--- src/rtl/base_acredit_snk.sv ---
// base_acredit_snk -- receive side of a credit-based link.
//
// Beats arrive on i_v/i_d with no back-pressure. The transmitter holds
// 'depth' credits after reset and spends one per beat. Accepted beats are
// buffered in a circular FIFO and presented downstream on registered
// o_v/o_d. One i_crd pulse is returned the cycle after each pop.
//
// Handshake: downstream transfer happens on a rising edge where
// o_v=1 and o_r=1 (pop). o_d is held stable while o_v=1 and o_r=0. A beat
// arriving while the FIFO is full and no pop is happening is discarded,
// and no credit is ever returned for it.
//
// Optional feature: define BASE_ACREDIT_SNK_OVF_CHECK_EN to make o_err a
// sticky overflow flag. Without it o_err is tied to 0 and the detection
// logic is absent. Discard behaviour is the same in both builds.
//
// Data vectors are declared [0:N-1] so that bit 0 is the MSB.

module base_acredit_snk #(
    parameter int width     = 1,
    parameter int del_width = 0,
    parameter int depth     = 4
) (
    input  logic                          clk,
    input  logic                          reset,
    input  logic                          i_v,
    input  logic [0:width+del_width-1]    i_d,
    output logic                          i_crd,
    output logic                          o_v,
    output logic [0:width+del_width-1]    o_d,
    input  logic                          o_r,
    output logic                          o_err
);

    localparam int DW = width + del_width;
    localparam int AW = $clog2(depth);
    localparam int CW = AW + 1;

    // Storage and bookkeeping state
    logic [0:DW-1]   r_mem [depth];
    logic [AW-1:0]   r_rd;
    logic [AW-1:0]   r_wr;
    logic [CW-1:0]   r_cnt;
    logic            r_ov;
    logic [0:DW-1]   r_od;
    logic            r_crd;

    // Per-cycle decisions
    logic            w_pop;
    logic            w_full;
    logic            w_push;
    logic [AW-1:0]   w_rd_nxt;
    logic [AW-1:0]   w_wr_nxt;
    logic [CW-1:0]   w_cnt_nxt;
    logic [0:DW-1]   w_head_nxt;

    assign w_pop  = r_ov & o_r;
    assign w_full = (r_cnt == CW'(depth));
    // A full FIFO can still take a beat when the head leaves in the same cycle.
    assign w_push = i_v & (~w_full | w_pop);

    // Next pointers, occupancy and the entry that will be at the head
    always_comb begin
        w_rd_nxt   = r_rd;
        w_wr_nxt   = r_wr;
        w_cnt_nxt  = r_cnt;
        w_head_nxt = r_mem[r_rd];
        if (w_pop) begin
            w_rd_nxt = r_rd + AW'(1);
        end
        if (w_push) begin
            w_wr_nxt = r_wr + AW'(1);
        end
        case ({w_push, w_pop})
            2'b10:   w_cnt_nxt = r_cnt + CW'(1);
            2'b01:   w_cnt_nxt = r_cnt - CW'(1);
            default: w_cnt_nxt = r_cnt;
        endcase
        // The write slot can only coincide with the new head when the
        // queue (after this cycle's pop) would otherwise be empty, so in
        // that case the incoming beat bypasses straight to the output.
        if (w_push && (r_wr == w_rd_nxt)) begin
            w_head_nxt = i_d;
        end else begin
            w_head_nxt = r_mem[w_rd_nxt];
        end
    end

    // Buffer write; no reset needed since occupancy gates every read
    always_ff @(posedge clk) begin
        if (reset && w_push) begin
            r_mem[r_wr] <= i_d;
        end
    end

    // Pointers, count, registered head, and credit pulse
    always_ff @(posedge clk) begin
        if (!reset) begin
            r_rd  <= '0;
            r_wr  <= '0;
            r_cnt <= '0;
            r_ov  <= 1'b0;
            r_od  <= '0;
            r_crd <= 1'b0;
        end else begin
            r_rd  <= w_rd_nxt;
            r_wr  <= w_wr_nxt;
            r_cnt <= w_cnt_nxt;
            r_ov  <= (w_cnt_nxt != '0);
            // Hold the last value when going empty to avoid needless toggling.
            if (w_cnt_nxt != '0) begin
                r_od <= w_head_nxt;
            end
            r_crd <= w_pop;
        end
    end

    assign o_v   = r_ov;
    assign o_d   = r_od;
    assign i_crd = r_crd;

`ifdef BASE_ACREDIT_SNK_OVF_CHECK_EN
    logic w_ovf;
    logic r_err;

    assign w_ovf = i_v & w_full & ~w_pop;

    // Sticky overflow flag, cleared only by reset
    always_ff @(posedge clk) begin
        if (!reset) begin
            r_err <= 1'b0;
        end else if (w_ovf) begin
            r_err <= 1'b1;
        end
    end

    assign o_err = r_err;
`else
    assign o_err = 1'b0;
`endif

endmodule

--- config.mk ---
export PLATFORM = ihp-sg13g2
export DESIGN_NAME = base_acredit_snk
export DESIGN_NICKNAME = d
export VERILOG_FILES = /design/src/rtl/base_acredit_snk.sv
export SDC_FILE = /design/constraint.sdc
export NUM_CORES = 1
export LEC_CHECK = 0
export BUFFER_PORTS_ARGS = -buffer_cell sg13g2_buf_4
export CAP_MARGIN = 20
export CORE_MARGIN = 30
export CORE_UTILIZATION = 35
export CTS_CLUSTER_DIAMETER = 120
export CTS_CLUSTER_SIZE = 7
export DETAILED_ROUTE_END_ITERATION = 6
export HOLD_SLACK_MARGIN = 0.02
export PLACE_DENSITY = 0.51
export SLEW_MARGIN = 20
export SYNTH_ARGS = -nofsm -noshare
export SYNTH_HDL_FRONTEND = slang
export SYNTH_SLANG_ARGS = --single-unit
--- constraint.sdc ---
create_clock -name clk -period 1.7 [get_ports clk]
set_input_delay 0.34 -clock clk [delete_from_list [all_inputs] [get_ports clk]]
set_output_delay 0.34 -clock clk [all_outputs]
set_load 0.05 [all_outputs]
==> results.toml, run 1 <==
[timing]
tightestPinTransition_ns = 0.1806
min_period_ns = 1.229
rsz0062_at_grt = "no"
max_clock_freq_mhz = 814.0
fin_crit_sh = 0.7227
fin_skew_ns = 0.008784
slew_violations = 0
fin_tns_setup_ns = 0
setup_viol = 0
drv_fanout = 0
hold_violations = 0
max-slew-margin-rel = 0.9280

[worst_setup_path]
cp.depth = 6
worst_path_largest_cell_delay_ns = 0.23
critical_path.slowest_cell = "dfrbpq_1"
rrSetupSlack_ns = 0.47
crit_family = "simple AND/OR/NAND/NOR gates"
crit_buf_inv = 1
crit_chain = "nand2_2 > buf_1 > nand3_1 > nand3_1 > nor3_1 > mux2_1"
reg2regPathDepth = 6
critPathArrivalTime_ns = 1.30
startpoint = "o_v$_SDFF_PN0_"
cp.required_ns = 1.77
crit_path_end = "r_mem[3]$_DFFE_PP_"
reg2reg_from = "o_v$_SDFF_PN0_"
crit_path_end_kind = "flop"
r2r-end = "r_mem[3]$_DFFE_PP_"
cp_max_fo = 7
critPathLaunchType = "flop"
path_class = "reg -> reg"
crit_top_cell = "nand3_1"

[grt]
grt_usage = 0.02201
gr-total-overflow = 0
grt_max_degree = 9
grt_pass1_wl_mm = 3.844
grt_pass1_vias = 663
antenna_found_initial = 0

[floorplan]
tap_cells = 0
die_y_um = 124.4
ios = 9
die_area_um2 = 15490
initial_core_util = 0.3764
core-area_um2 = 3861
die_w_um = 124.4
rows = 16

[detailed_routing]
wl_per_cell_um = 21.53
viasPerCell = 5.439
dr.pass1.iters = 3
totalWireLength_mm = 2.304
drc = 0
drt_first_iter_violations = 35
via_count = 582
drtAntennaViolNets = 0

[pwr]
p_leak_uw = 0.1445
ir_drop_mv = 2.052
p_per_area_nw_per_um2 = 519.5
power_uw = 857.7

[final_layout]
final_core_util = 0.4276
final_area_um2 = 1651
syn2layout_area_growth_pct = 13.61
num_antenna_cells = 0
final_nets = 114
layout_common_cells = "dfrbpq_1, tiehi, nor2_1"
post_route_cells_drive_above_1_share = 0.1121
final_cell_count_no_fill = 107

[outcome]
status = "finished clean"

[placed_design]
numPlacedInstances = 104
hpwlAfterDp_mm = 1.852
port_buffers = 7
place_congestion = 0.4717
place_area_um2 = 1624

[logic_synthesis]
yosysUniqueCellTypes = 27
ys_seq_elements = 14
syn-cell-area_um2 = 1453
synth_cells = 85
syn_area_per_cell_um2 = 17.10
ys.warnings.count = 1
ys_seq_area_frac = 0.4719

[clock_network]
cts.sinks = 14
cts_max_path_buffers = 2
clkSlewWorstSetupHoldPaths_ns = 0.08
htree_levels = 1
cts_buffers = 3
cts_root_buf = "buf_2"
clk_latency_ns = 0.18
cts_tree = "done"
cts_hold_buf = 0
cts_resized = 0
cts_setup_buffers = 0

[run]
drv_cap = 0

[hold_path]
hold_start = "reset"
hold_path_class = "in -> reg"
[flip-flops by register name, summed over array words and instances (netlist names)]
| name | count |
|---|---|
| r_mem | 4 |
| o_v | 1 |
| r_rd | 2 |
| r_wr | 2 |
| o_d | 1 |
| r_cnt | 3 |
| i_crd | 1 |
[synthesized netlist by cell type (all sizes together)]
master,n,share of area
a21oi,3,0.022
a221oi,1,0.010
a22oi,1,0.0075
and2,7,0.044
buf,3,0.027
dfrbpq,14,0.47
inv,7,0.026
mux2,4,0.050
mux4,2,0.052
nand2,3,0.017
nand2b,1,0.0062
nand3,5,0.031
nand4,2,0.015
nor2,10,0.050
nor3,4,0.025
nor4,1,0.0075
o21ai,4,0.025
or2,2,0.012
or3,1,0.0087
tiehi,1,0.0050
tielo,1,0.0050
xnor2,5,0.050
xor2,3,0.030
[worst register-to-register path, delay by kind of cell, from the launching register on]
family	cells	stage delay, ns
simple gates	4	0.53
flops	1	0.23
mux	1	0.19
buf+inv	1	0.15
[metrics by stage]
stage	worst slack, ns	hold slack (ns)
floorplan	0.5517	0.2903
global placement	0.3305	0.3081
detailed placement	0.2958	0.3111
CTS	0.4599	0.3086
global route	0.3594	0.3054
finish	0.4715	0.3138
[area by class of cell]
type	instances	area, um^2
Fill cell	240	2210
Clock buffer	3	27.22
Tie cell	15	108.9
Timing Repair Buffer	9	116.1
Sequential cell	14	685.8
Inverter	7	38.10
Multi-Input combinational cell	59	675.0
[cells by family after synthesis]
group                  count (synthesis)  synth area share
AO/OA/AOI/OAI                          9           0.06489
XOR/XNOR                               8           0.07990
buffers and inverters                 10           0.05368
flip-flops                            14            0.4719
multiplexers                           6            0.1024
other                                  2          0.009988
AND/OR/NAND/NOR                       36            0.2172
[power by group]
group          switching [uW]  total (uW)  internal (uW)
Clock                    67.1         103           35.7
Combinational            98.9         195           96.0
Sequential               31.8         560            528
[how the worst min path moves through the flow]
stage / endpoint / depth (start not counted)
4_1_cts: r_rd[0]$_SDFF_PN0_ / 2
2_1_floorplan: r_mem[0]$_DFFE_PP_ / 2
3_5_place_dp: o_d$_SDFFE_PN0P_ / 2
5_1_grt: r_rd[0]$_SDFF_PN0_ / 2
3_3_place_gp: o_d$_SDFFE_PN0P_ / 2
6_report: r_rd[0]$_SDFF_PN0_ / 2
[routing by layer]
layer   vias to the layer above  GRT usage  routed length (um)
Metal1                      326          -                   -
Metal2                      256    0.05379                1274
Metal3                        0    0.03616                1029
Metal4                        0          0                   0
Metal5                        -          0                   0
(Power assumes the default switching activity.)
==> run 2, diff against run 1 <==
- PLACE_DENSITY: 0.51 -> 0.53
- clock period: 1.7 -> 1.03 ns (I/O delays scaled with it)
==> run 2 against run 1 <==
The run now ends with negative setup slack unresolved. Register-to-register slack worse by 0.50 ns. Worst setup slack worse by 0.50 ns. First-iteration DRC count unchanged. Worst hold slack worse by 0.13 ns. Sequential share of layout area down 5.1 points.
==> results.toml, run 2 (synthesized netlist as in run 1, its figures left out) <==
[outcome]
status = "finished with violations"
violations = "negative setup slack"

[grt]
grt_max_degree = 9
grt_util_metal3 = 0.03798
grt_usage = 0.02015
gr-total-overflow = 0
grt_pass1_vias = 671
antenna_found_initial = 0
grt_pass1_wl_mm = 3.564
grtUsagemetal2 = 0.04297
grt.busiest_layer = "Metal2"
grt.metal4_usage = 0

[final_layout]
layout_common_cells = "buf_1, tiehi, dfrbpq_1"
num_antenna_cells = 0
post_route_cells_drive_above_1_share = 0.1846
nFillCells = 235
final_core_util = 0.4911
top_regs = "r_mem (4), r_cnt (3)"
final_cell_count_no_fill = 130
final_area_um2 = 1896
syn2layout_area_growth_pct = 30.46
final_common_cell = "buf_1"
final_nets = 136
largest_reg_flops = 4
largest-register = "r_mem"

[placed_design]
place_congestion = 0.4852
hpwlAfterDp_mm = 1.768
place_area_um2 = 1751
dpl_worst_slack_ns = -0.07156
port_buffers = 7
numPlacedInstances = 120

[hold_path]
hold_path_class = "in -> reg"
hold_start = "reset"

[pwr]
p_clk_frac = 0.122
p_leak_uw = 0.1310
ir_drop_mv = 6.261
p_per_area_nw_per_um2 = 783.8
p_int_uw = 1143
power_uw = 1486
seq_power_share = 0.614
power.net_switching_uw = 342.5
swShare = 0.2305
comb_power_share = 0.264

[detailed_routing]
drc = 0
dr.pass1.iters = 4
drtAntennaViolNets = 0
via_count = 651
drt_first_iter_violations = 35
wl_per_cell_um = 17.77
viasPerCell = 5.008
totalWireLength_mm = 2.310

[clock_network]
cts_root_buf = "buf_2"
cts_buffers = 3
clk_latency_ns = 0.18
cts_max_path_buffers = 2
htree_levels = 1
cts_tree = "done"
cts.sinks = 14
clkSlewWorstSetupHoldPaths_ns = 0.09
cts_hold_buf = 0

[worst_setup_path]
crit_chain = "nand2_2 > buf_1 > and2_1 > a221oi_1 > or3_1 > nand3_1 > a21oi_1"
crit_path_end = "o_d$_SDFFE_PN0P_"
worst_path_largest_cell_delay_ns = 0.22
critPathArrivalTime_ns = 1.12
crit_buf_inv = 1
cp.required_ns = 1.09
reg2regPathDepth = 7
r2r-end = "o_d$_SDFFE_PN0P_"
critical_path.slowest_cell = "dfrbpq_2"
cp_max_fo = 5
crit_path_end_kind = "flop"
crit_family = "simple AND/OR/NAND/NOR gates"
critPathLaunchType = "flop"
reg2reg_from = "o_v$_SDFF_PN0_"
rrSetupSlack_ns = -0.03
path_class = "reg -> reg"
cp.depth = 7
startpoint = "o_v$_SDFF_PN0_"

[timing]
fin_crit_sh = 1.026
fin_skew_ns = 0.006575
fin_ws_ns = -0.02664
max_clock_freq_mhz = 946.4
drv_fanout = 0
min_period_ns = 1.057
max-slew-margin-rel = 0.9287
hold_violations = 0
tightestPinTransition_ns = 0.1788
setup_viol = 1
rsz0062_at_grt = "yes"
slew_violations = 0

[floorplan]
die_y_um = 124.4
die_w_um = 124.4
rows = 16
initial_core_util = 0.3764
ios = 9
die_area_um2 = 15490
core-area_um2 = 3861
tap_cells = 0

[run]
drv_cap = 0
## run 2: changes by cell type in the layout (fill, tap and decap cells not counted), sizes merged
cell / delta
buf: +23
## run 2: cell type report
cell class              instances  area, um^2  area share
flip-flops and latches         14       691.3      0.3646
clock buffers                   4       34.47     0.01818
tie cells                      15       108.9     0.05742
repair buffers                 31       317.5      0.1675
inverters                       7       38.10     0.02010
multi-input cells              59       705.8      0.3722
## run 2: routing by layer
metal	vias up	routed length [um]	part of all wire
Metal3	10	1040	0.45
Metal2	268	1227	0.53
Metal5	-	0	0
Metal4	0	43	0.019
Metal1	373	-	-
## run 2: power by group through the flow
stage	Combinational, uW	Sequential, uW	Clock [uW]
after floorplan	232	955	0
after global placement	361	928	0
after detailed placement	361	929	0
after CTS	374	911	191
after global routing	429	919	211
final	392	912	182
## run 2: how the worst min path moves through the flow
stage / cells past startpoint / slack (ns) / to
floorplan: 2 / 0.29 / r_mem[0]$_DFFE_PP_
global placement: 2 / 0.30 / o_d$_SDFFE_PN0P_
detailed placement: 2 / 0.31 / o_d$_SDFFE_PN0P_
CTS: 2 / 0.17 / r_rd[0]$_SDFF_PN0_
global route: 2 / 0.16 / r_rd[0]$_SDFF_PN0_
finish: 2 / 0.18 / r_rd[0]$_SDFF_PN0_
## run 2: timing repair
item	4_1_cts	5_1_grt
setup buffers	0	6
endpoints found under the setup margin	1	8
resized for setup	3	6
pin swaps	3	7
## run 2: through the flow
step	TNS [ns]	hold WS, ns
2_1_floorplan	-0.01496	0.2903
3_3_place_gp	-0.08801	0.2998
3_5_place_dp	-0.1735	0.3086
4_1_cts	0	0.1745
5_1_grt	-0.2100	0.1615
6_report	-0.02664	0.1814
==> run 3, diff against run 2 <==
- BUFFER_PORTS_ARGS: -buffer_cell sg13g2_buf_4 -> unset
- DONT_BUFFER_PORTS: unset -> 1
- PLACE_DENSITY: 0.53 -> 0.5
==> run 3 against run 2 <==
Via count decreased by 7.8%. Largest cell class unchanged. Highest routed layer unchanged. Sequential power about the same. Clock-buffer cell count stayed put. Cell count decreased by 12%. The flow now finishes without violations.
==> results.toml, run 3 (synthesized netlist as in run 1, its figures left out) <==
[detailed_routing]
via_count = 600
dr.pass1.iters = 4
drtAntennaViolNets = 0
totalWireLength_mm = 2.256
dr_wl_metal4_um = 17
wl_metal3_mm = 1.072
wl_per_cell_um = 19.62
viasPerCell = 5.217
drc = 0
wl_metal2_mm = 1.166
drt_first_iter_violations = 17

[final_layout]
top_regs = "r_mem (4), r_cnt (3)"
syn2layout_area_growth_pct = 19.23
num_antenna_cells = 0
layout_common_cells = "buf_1, tiehi, dfrbpq_1"
final_cell_count_no_fill = 115
largest_reg_flops = 4
largest-register = "r_mem"
final_nets = 121
post_route_cells_drive_above_1_share = 0.1478

[timing]
fin_tns_setup_ns = 0
setup_viol = 0
max_clock_freq_mhz = 983.6
max-slew-margin-rel = 0.9093
fin_crit_sh = 0.9871
slew_violations = 0
tightestPinTransition_ns = 0.2274
rsz0062_at_grt = "yes"
drv_fanout = 0
hold_violations = 0
min_period_ns = 1.017
holdWs_ns = 0.1052
fin_skew_ns = 0.001913

[floorplan]
tap_cells = 0
ios = 9
die_w_um = 124.4
rows = 16
core-area_um2 = 3861
initial_core_util = 0.3764
die_y_um = 124.4
die_area_um2 = 15490

[clock_network]
cts_max_path_buffers = 2
htree_levels = 1
cts_buffers = 3
clkSlewWorstSetupHoldPaths_ns = 0.07
cts_tree = "done"
cts.sinks = 14
clk_latency_ns = 0.18
cts_root_buf = "buf_2"

[worst_setup_path]
cp_max_fo = 6
critPathLaunchType = "flop"
cp.required_ns = 1.09
crit_path_end_kind = "flop"
critPathArrivalTime_ns = 1.07
path_class = "reg -> reg"

[pwr]
ir_drop_mv = 4.102
power_uw = 1437
p_per_area_nw_per_um2 = 829.4
p_leak_uw = 0.1379

[placed_design]
place_congestion = 0.4894
hpwlAfterDp_mm = 1.710
numPlacedInstances = 108
port_buffers = 0

[grt]
gr-total-overflow = 0
antenna_found_initial = 0
grt_max_degree = 9
grt_usage = 0.02092
grt_pass1_wl_mm = 3.592
grt_pass1_vias = 639

[hold_path]
hold_path_class = "in -> reg"

[run]
drv_cap = 0

[outcome]
status = "finished clean"
-- run 3: changes by cell type in the layout (fill, tap and decap cells not counted) --
cell,before,now
buf_1,21,14
buf_4,8,2
buf_2,4,3
buf_8,2,1
nor3_1,2,1
nor3_2,2,3
-- run 3: layout make-up --
class | count | area (um^2)
flip-flops and latches | 14 | 691.3
repair buffers | 16 | 147.0
tie cells | 15 | 108.9
inverters | 7 | 38.10
fillers | 247 | 2128
multi-input cells | 59 | 713.1
clock buffers | 4 | 34.47
-- run 3: metal layers --
layer	share of wire	vias up	track usage
Metal1	-	341	-
Metal2	0.52	257	0.04940
Metal3	0.48	2	0.03571
Metal4	0.0075	0	0
Metal5	0	-	0
-- run 3: report_power, final --
part	switching (uW)	internal, uW
Combinational	179	169
Clock	107	69.4
Sequential	39.1	875
-- run 3: worst paths after layout --
path / startpoint / end / slack, ns / cells past startpoint
hold / removal: reset / r_rd[0]$_SDFF_PN0_ / 0.11 / 1
setup reg to reg: o_v$_SDFF_PN0_ / o_d$_SDFFE_PN0P_ / 0.01 / 7
hold reg to reg: o_d$_SDFFE_PN0P_ / o_d$_SDFFE_PN0P_ / 0.31 / 2
setup / recovery: o_v$_SDFF_PN0_ / o_d$_SDFFE_PN0P_ / 0.01 / 7
-- run 3: what timing repair did --
action                                 4_1_cts  5_1_grt
hold buffers                                 0        0
endpoints found under the hold margin        0        0
gates resized for setup                      2        7
setup buffers                                1        2
setup endpoints to repair                    2        7
pin swaps                                    1       12
-- run 3: stage by stage --
stage / setup WS, ns / utilization / cell area, um^2
5_1_grt: -0.07779 / 0.4488 / 1733
4_1_cts: 0.0007108 / 0.4370 / 1687
6_report: 0.01330 / 0.4488 / 1733
2_1_floorplan: -0.01496 / - / 1550
3_3_place_gp: 0.02234 / 0.4178 / 1613
3_5_place_dp: 0.008246 / 0.4178 / 1613
-- run 3: critical path: stages (launching register included) --
cell      delay [ns]
dfrbpq_2        0.21
nand2_2         0.10
buf_8           0.11
or2_1           0.11
o21ai_1         0.11
a21oi_2         0.09
nand2b_1        0.09
a21oi_1         0.07
